File: src/rtl/seg_pkg.sv
// Shared constants for the seven-segment scan driver: the hex glyph table,
// the all-off segment pattern and the scan state encoding.
package seg_pkg;

    localparam logic [6:0] SEG_OFF = 7'b1111111;

    // Active-low {g,f,e,d,c,b,a}; entry n is the glyph for hex digit n (listed F down to 0).
    localparam logic [15:0][6:0] SEG_TABLE = {
        7'b0001110, 7'b0000110, 7'b0100001, 7'b1000110,
        7'b0000011, 7'b0001000, 7'b0010000, 7'b0000000,
        7'b1111000, 7'b0000010, 7'b0010010, 7'b0011001,
        7'b0110000, 7'b0100100, 7'b1111001, 7'b1000000
    };

    typedef enum logic {
        BLANK = 1'b0,
        DRIVE = 1'b1
    } scan_state_t;

endpackage

File: src/rtl/hex_to_seg.sv
// Combinational hex nibble to active-low seven-segment glyph lookup.
module hex_to_seg
    import seg_pkg::*;
(
    input  logic [3:0] hex,
    output logic [6:0] seg_n
);

    assign seg_n = SEG_TABLE[hex];

endmodule

File: src/rtl/seg_scan_driver.sv
// Time-multiplexed common-anode seven-segment driver with a frame-synchronous
// display buffer, an anti-ghosting blank gap per digit and leading-zero blanking.
module seg_scan_driver
    import seg_pkg::*;
#(
    parameter int DIGITS       = 3,
    parameter int SLOT_CYCLES  = 50000,
    parameter int BLANK_CYCLES = 16
) (
    input  logic                clk,
    input  logic                rst,
    input  logic [4*DIGITS-1:0] data_in,
    input  logic                we,
    input  logic                blank_lz,
    output logic [6:0]          seg_n,
    output logic [DIGITS-1:0]   an_n,
    output logic                frame_done
);

    localparam int CNT_W = (SLOT_CYCLES > 1) ? $clog2(SLOT_CYCLES) : 1;
    localparam int IDX_W = (DIGITS > 1) ? $clog2(DIGITS) : 1;
    localparam logic [CNT_W-1:0] SLOT_LAST  = CNT_W'(SLOT_CYCLES - 1);
    localparam logic [CNT_W-1:0] BLANK_LAST = CNT_W'(BLANK_CYCLES - 1);
    localparam logic [IDX_W-1:0] DIGIT_LAST = IDX_W'(DIGITS - 1);

    logic [4*DIGITS-1:0] shadow;
    logic [4*DIGITS-1:0] disp;
    logic [CNT_W-1:0]    slot_cnt;
    logic [IDX_W-1:0]    digit_idx;
    scan_state_t         state;
    scan_state_t         state_next;
    logic                slot_wrap;
    logic [3:0]          nibble;
    logic                all_zero;
    logic                suppress;
    logic [6:0]          glyph;
    logic [6:0]          seg_next;
    logic [DIGITS-1:0]   an_next;

    assign slot_wrap  = (slot_cnt == SLOT_LAST);
    assign frame_done = slot_wrap && (digit_idx == DIGIT_LAST);

    // The CPU writes into shadow at any time; disp only follows it at the frame boundary.
    always_ff @(posedge clk or posedge rst) begin
        if (rst) begin
            shadow <= '0;
            disp   <= '0;
        end else begin
            if (we)
                shadow <= data_in;
            if (frame_done)
                disp <= shadow;
        end
    end

    always_ff @(posedge clk or posedge rst) begin
        if (rst) begin
            slot_cnt  <= '0;
            digit_idx <= '0;
        end else if (slot_wrap) begin
            slot_cnt  <= '0;
            digit_idx <= (digit_idx == DIGIT_LAST) ? '0 : digit_idx + 1'b1;
        end else begin
            slot_cnt <= slot_cnt + 1'b1;
        end
    end

    // Walk from the top digit down so all_zero means "this nibble and every higher one is 0".
    always_comb begin
        nibble   = '0;
        all_zero = 1'b1;
        suppress = 1'b0;
        for (int i = DIGITS - 1; i >= 0; i--) begin
            all_zero = all_zero && (disp[4*i +: 4] == 4'h0);
            if (digit_idx == IDX_W'(i)) begin
                nibble   = disp[4*i +: 4];
                suppress = blank_lz && (i != 0) && all_zero;
            end
        end
    end

    hex_to_seg u_hex_to_seg (
        .hex   (nibble),
        .seg_n (glyph)
    );

    always_ff @(posedge clk or posedge rst) begin
        if (rst)
            state <= BLANK;
        else
            state <= state_next;
    end

    always_comb begin
        state_next = state;
        an_next    = '1;
        seg_next   = SEG_OFF;
        if (slot_wrap)
            state_next = BLANK;
        else if (slot_cnt == BLANK_LAST)
            state_next = DRIVE;
        if (state == DRIVE) begin
            for (int i = 0; i < DIGITS; i++) begin
                if (digit_idx == IDX_W'(i))
                    an_next[i] = 1'b0;
            end
            seg_next = suppress ? SEG_OFF : glyph;
        end
    end

    // Anodes and segments leave through one register stage so they always switch together.
    always_ff @(posedge clk or posedge rst) begin
        if (rst) begin
            seg_n <= SEG_OFF;
            an_n  <= '1;
        end else begin
            seg_n <= seg_next;
            an_n  <= an_next;
        end
    end

endmodule

File: config.mk
export PLATFORM = ihp-sg13g2
export DESIGN_NAME = seg_scan_driver
export DESIGN_NICKNAME = d
export VERILOG_FILES = /design/src/rtl/seg_pkg.sv /design/src/rtl/hex_to_seg.sv /design/src/rtl/seg_scan_driver.sv
export SDC_FILE = /design/constraint.sdc
export NUM_CORES = 1
export LEC_CHECK = 0
export BUFFER_PORTS_ARGS = -buffer_cell sg13g2_buf_2
export CORE_MARGIN = 24
export CORE_UTILIZATION = 55
export DETAILED_ROUTE_END_ITERATION = 16
export GPL_TIMING_DRIVEN = 0
export PLACE_DENSITY = 0.78
export SYNTH_ARGS = -nofsm -noshare
export SYNTH_HDL_FRONTEND = slang
export SYNTH_SLANG_ARGS = --single-unit
export TNS_END_PERCENT = 5
File: constraint.sdc
create_clock -name clk -period 1.65 [get_ports clk]
set_input_delay 0.4125 -clock clk [delete_from_list [all_inputs] [get_ports clk]]
set_output_delay 0.4125 -clock clk [all_outputs]
set_load 0.02 [all_outputs]
==> results.toml <==
[run_status]
status = "finished clean"

[clocking]
cts.sinks = 53
clock_latency_ps = 240
cts_tree = "built"
cts.path.max_buffers = 2
htreeDepth = 3
cts.reportedPaths.clkPinSlew_ps = 50
cts-root-buf = "buf_4"
numCtsBuffers = 9

[synthesis]
syn_area_um2 = 4376
synthCells = 209
avgSynthCellArea_um2 = 20.94
synth_area_leaders = "dfrbpq_1 59%, mux2_1 13%, xnor2_1 3.0%"
synth_commonest_cells = "53 x dfrbpq_1, 31 x mux2_1, 17 x inv_1, 17 x nor2_1, 11 x nand2_1"
synth_top_cell_by_area = "dfrbpq_1"
synth_nets = 225
yosysSeqAreaShare_pct = 59.33
synth.most_common_cell = "dfrbpq_1"
synth-seq-cells = 53
synthDominantCellAreaShare_pct = 59.33
yosys_warnings = 1
synth_cell_types = 29
synth_ff_type = "dfrbpq_1"

[critical_path]
cp_common_cell = "buf_8"
reg2reg_from = "slot_cnt[9]"
cp_max_fo = 4
critical-path-slowest-cell = "nor4_2"
cp-end-kind = "output port"
cp.arrival_ps = 1140
critPathKind = "reg -> out"
rr_worst_depth = 7
critical_path_required_ps = 1240
path_cells = "and2_2 > nand4_1 > nor4_2 > buf_8 > buf_8"
r2r_slack_ps = 190
r2r-end = "disp[2]"
crit_path_max_incr_delay_ps = 220
startpoint_type = "flop"

[sta]
finalCriticalPeriod_ps = 1555
slew_violations = 0
period_share_pct = 94.25
report.final.hold_viol_count = 0
fin_skew_ps = 7.556
fmax_mhz = 643.0
setup_tns_ps = 0
setup_viol_count_final = 0
rsz0062_at_grt = "false"
drv_fanout = 0
maxSlewHeadroom_pct = 85.76
worst_slew_pin_slew_ps = 356.9

[routing]
wire_per_inst_um = 24.23
route.detailed.drc = 0
vias_per_cell = 5.941
first_iter_violations = 55
wl_um = 6543
ant_nets = 0
dr.pass1.iters = 4
vias = 1604

[power_and_ir_drop]
ir_drop_uv = 8363
p_leak_nw = 180.0
power_density_nw_per_um2 = 456.9

[final_layout]
fillers = 360
diodes = 0
layout-drive-gt1-share_pct = 18.89
nets = 285
area_growth_pct = 12.94
stdcell_count = 270

[hold_path]
hold_depth = 1
worst_hold_path.endpoint = "slot_cnt[11]"
hold_start = "slot_cnt[11]"
hold_path.class = "reg -> reg"

[floorplanning]
io_pins = 27
die_area_um2 = 18820
nWellTaps = 0
fp-row-count = 22
die_height_um = 137.2
start_util_pct = 59.26
dieWidth_um = 137.2
core_area_um2 = 7385

[place]
gp_congestion = 0.4800
numPlacedInstances = 251
hpwl_um = 4856
port_buffers = 26

[global_routing]
grt_max_degree = 9
antenna_found_initial = 0
grt_pass1_vias = 1676
grt_pass1_wl_um = 10380
grt_overflow_total = 0
grtUsageTotal_pct = 4.893

[job]
cap_violations = 0
[layout make-up]
type                    count  area, um^2  area share (%)
plain buffers               7       68.95           1.395
multi-input cells         131        1597           32.31
inverters                  17       92.53           1.872
clock buffers               9       130.6           2.643
flip-flops and latches     53        2611           52.83
repair buffers             50       426.4           8.627
clock inverters             3       16.33          0.3304
[flip-flops by register name, summed over array words and instances, names as in the netlist]
name       flops
shadow        12
state          1
disp          12
an_n           3
slot_cnt      16
digit_idx      2
seg_n          7
[what timing repair did]
| action | CTS | global route |
|---|---|---|
| setup buffers | 8 | 0 |
| endpoints found under the setup margin | 2 | 1 |
| gates resized for setup | 6 | 6 |
| pin swaps | 2 | 4 |
| hold buffers | 0 | 0 |
[layout by cell type (no fill, tap or decap)]
cell type  instances
dfrbpq_1          45
mux2_1            31
buf_1             28
buf_2             27
inv_1             20
nor2_1            17
nand2_1           11
xnor2_1            9
buf_4              9
dfrbpq_2           8
and2_1             7
o21ai_1            6
nor4_1             5
a221oi_1           5
xor2_1             5
a22oi_1            4
nor2b_1            4
a21o_1             4
a21oi_1            4
nand3_1            4
nor3_1             3
nand4_1            3
buf_8              2
nor2b_2            1
and3_2             1
nand2b_1           1
or2_1              1
and4_1             1
and2_2             1
nor3_2             1
nor4_2             1
nand3b_1           1
[layer usage]
layer   share of wire (%)  global-route usage [%]  wire length (um)  vias up
Metal1                  -                       -                 -      880
Metal2                 52                   11.99              3410      697
Metal3                 45                   8.008              2972       27
Metal4                2.4                       0               160        0
Metal5                  0                       0                 0        -
[metrics by stage]
| stage | power, mW | hold WS [ps] | area, um^2 | worst slack [ps] | util [%] |
|---|---|---|---|---|---|
| floorplan | 1.781 | 259.0 | 4376 | 101.7 | - |
| global placement | 1.802 | 269.0 | 4612 | -237.6 | 62.46 |
| detailed placement | 1.809 | 283.6 | 4728 | 33.69 | 64.03 |
| CTS | 2.267 | 296.6 | 4955 | -0.8352 | 67.10 |
| global route | 2.323 | 310.6 | 4942 | 6.720 | 66.93 |
| finish | 2.258 | 291.3 | 4942 | 94.80 | 66.93 |
[worst max-delay path, delay by kind of cell, from the launching register on]
| family | cells | cell delay, ps |
|---|---|---|
| buffers and inverters | 2 | 200 |
| DFF | 1 | 210 |
| and+or+nand+nor | 3 | 490 |
[cells by family (layout without fill, tap and decap cells)]
kind of cell	count (synthesis)	after routing	share of synthesized area [%]
buffers and inverters	25	86	4.229
DFF	53	53	59.33
muxes	31	31	12.85
and+or+nand+nor	63	63	13.06
xor gates and xnor gates	14	14	4.644
AOI/OAI and AO/OA	23	23	5.884
[worst max-delay path by stage]
stage | startpoint | end | slack, ps | cells after the start
6_report | slot_cnt[9] | frame_done | 90 | 5
5_1_grt | slot_cnt[9] | frame_done | 7 | 5
3_5_place_dp | slot_cnt[0] | disp[3] | 30 | 7
2_1_floorplan | rst | an_n[0] | 100 | 1
3_3_place_gp | rst | seg_n[0] | -240 | 2
4_1_cts | slot_cnt[3] | frame_done | -0.8 | 6
[power breakdown]
part           internal (mW)  total, mW  switching [mW]
registers               1.72       1.73         0.00992
clock network          0.206      0.471           0.264
logic                 0.0301     0.0578          0.0277
total                   1.96       2.26           0.302
(Power assumes the default switching activity.)
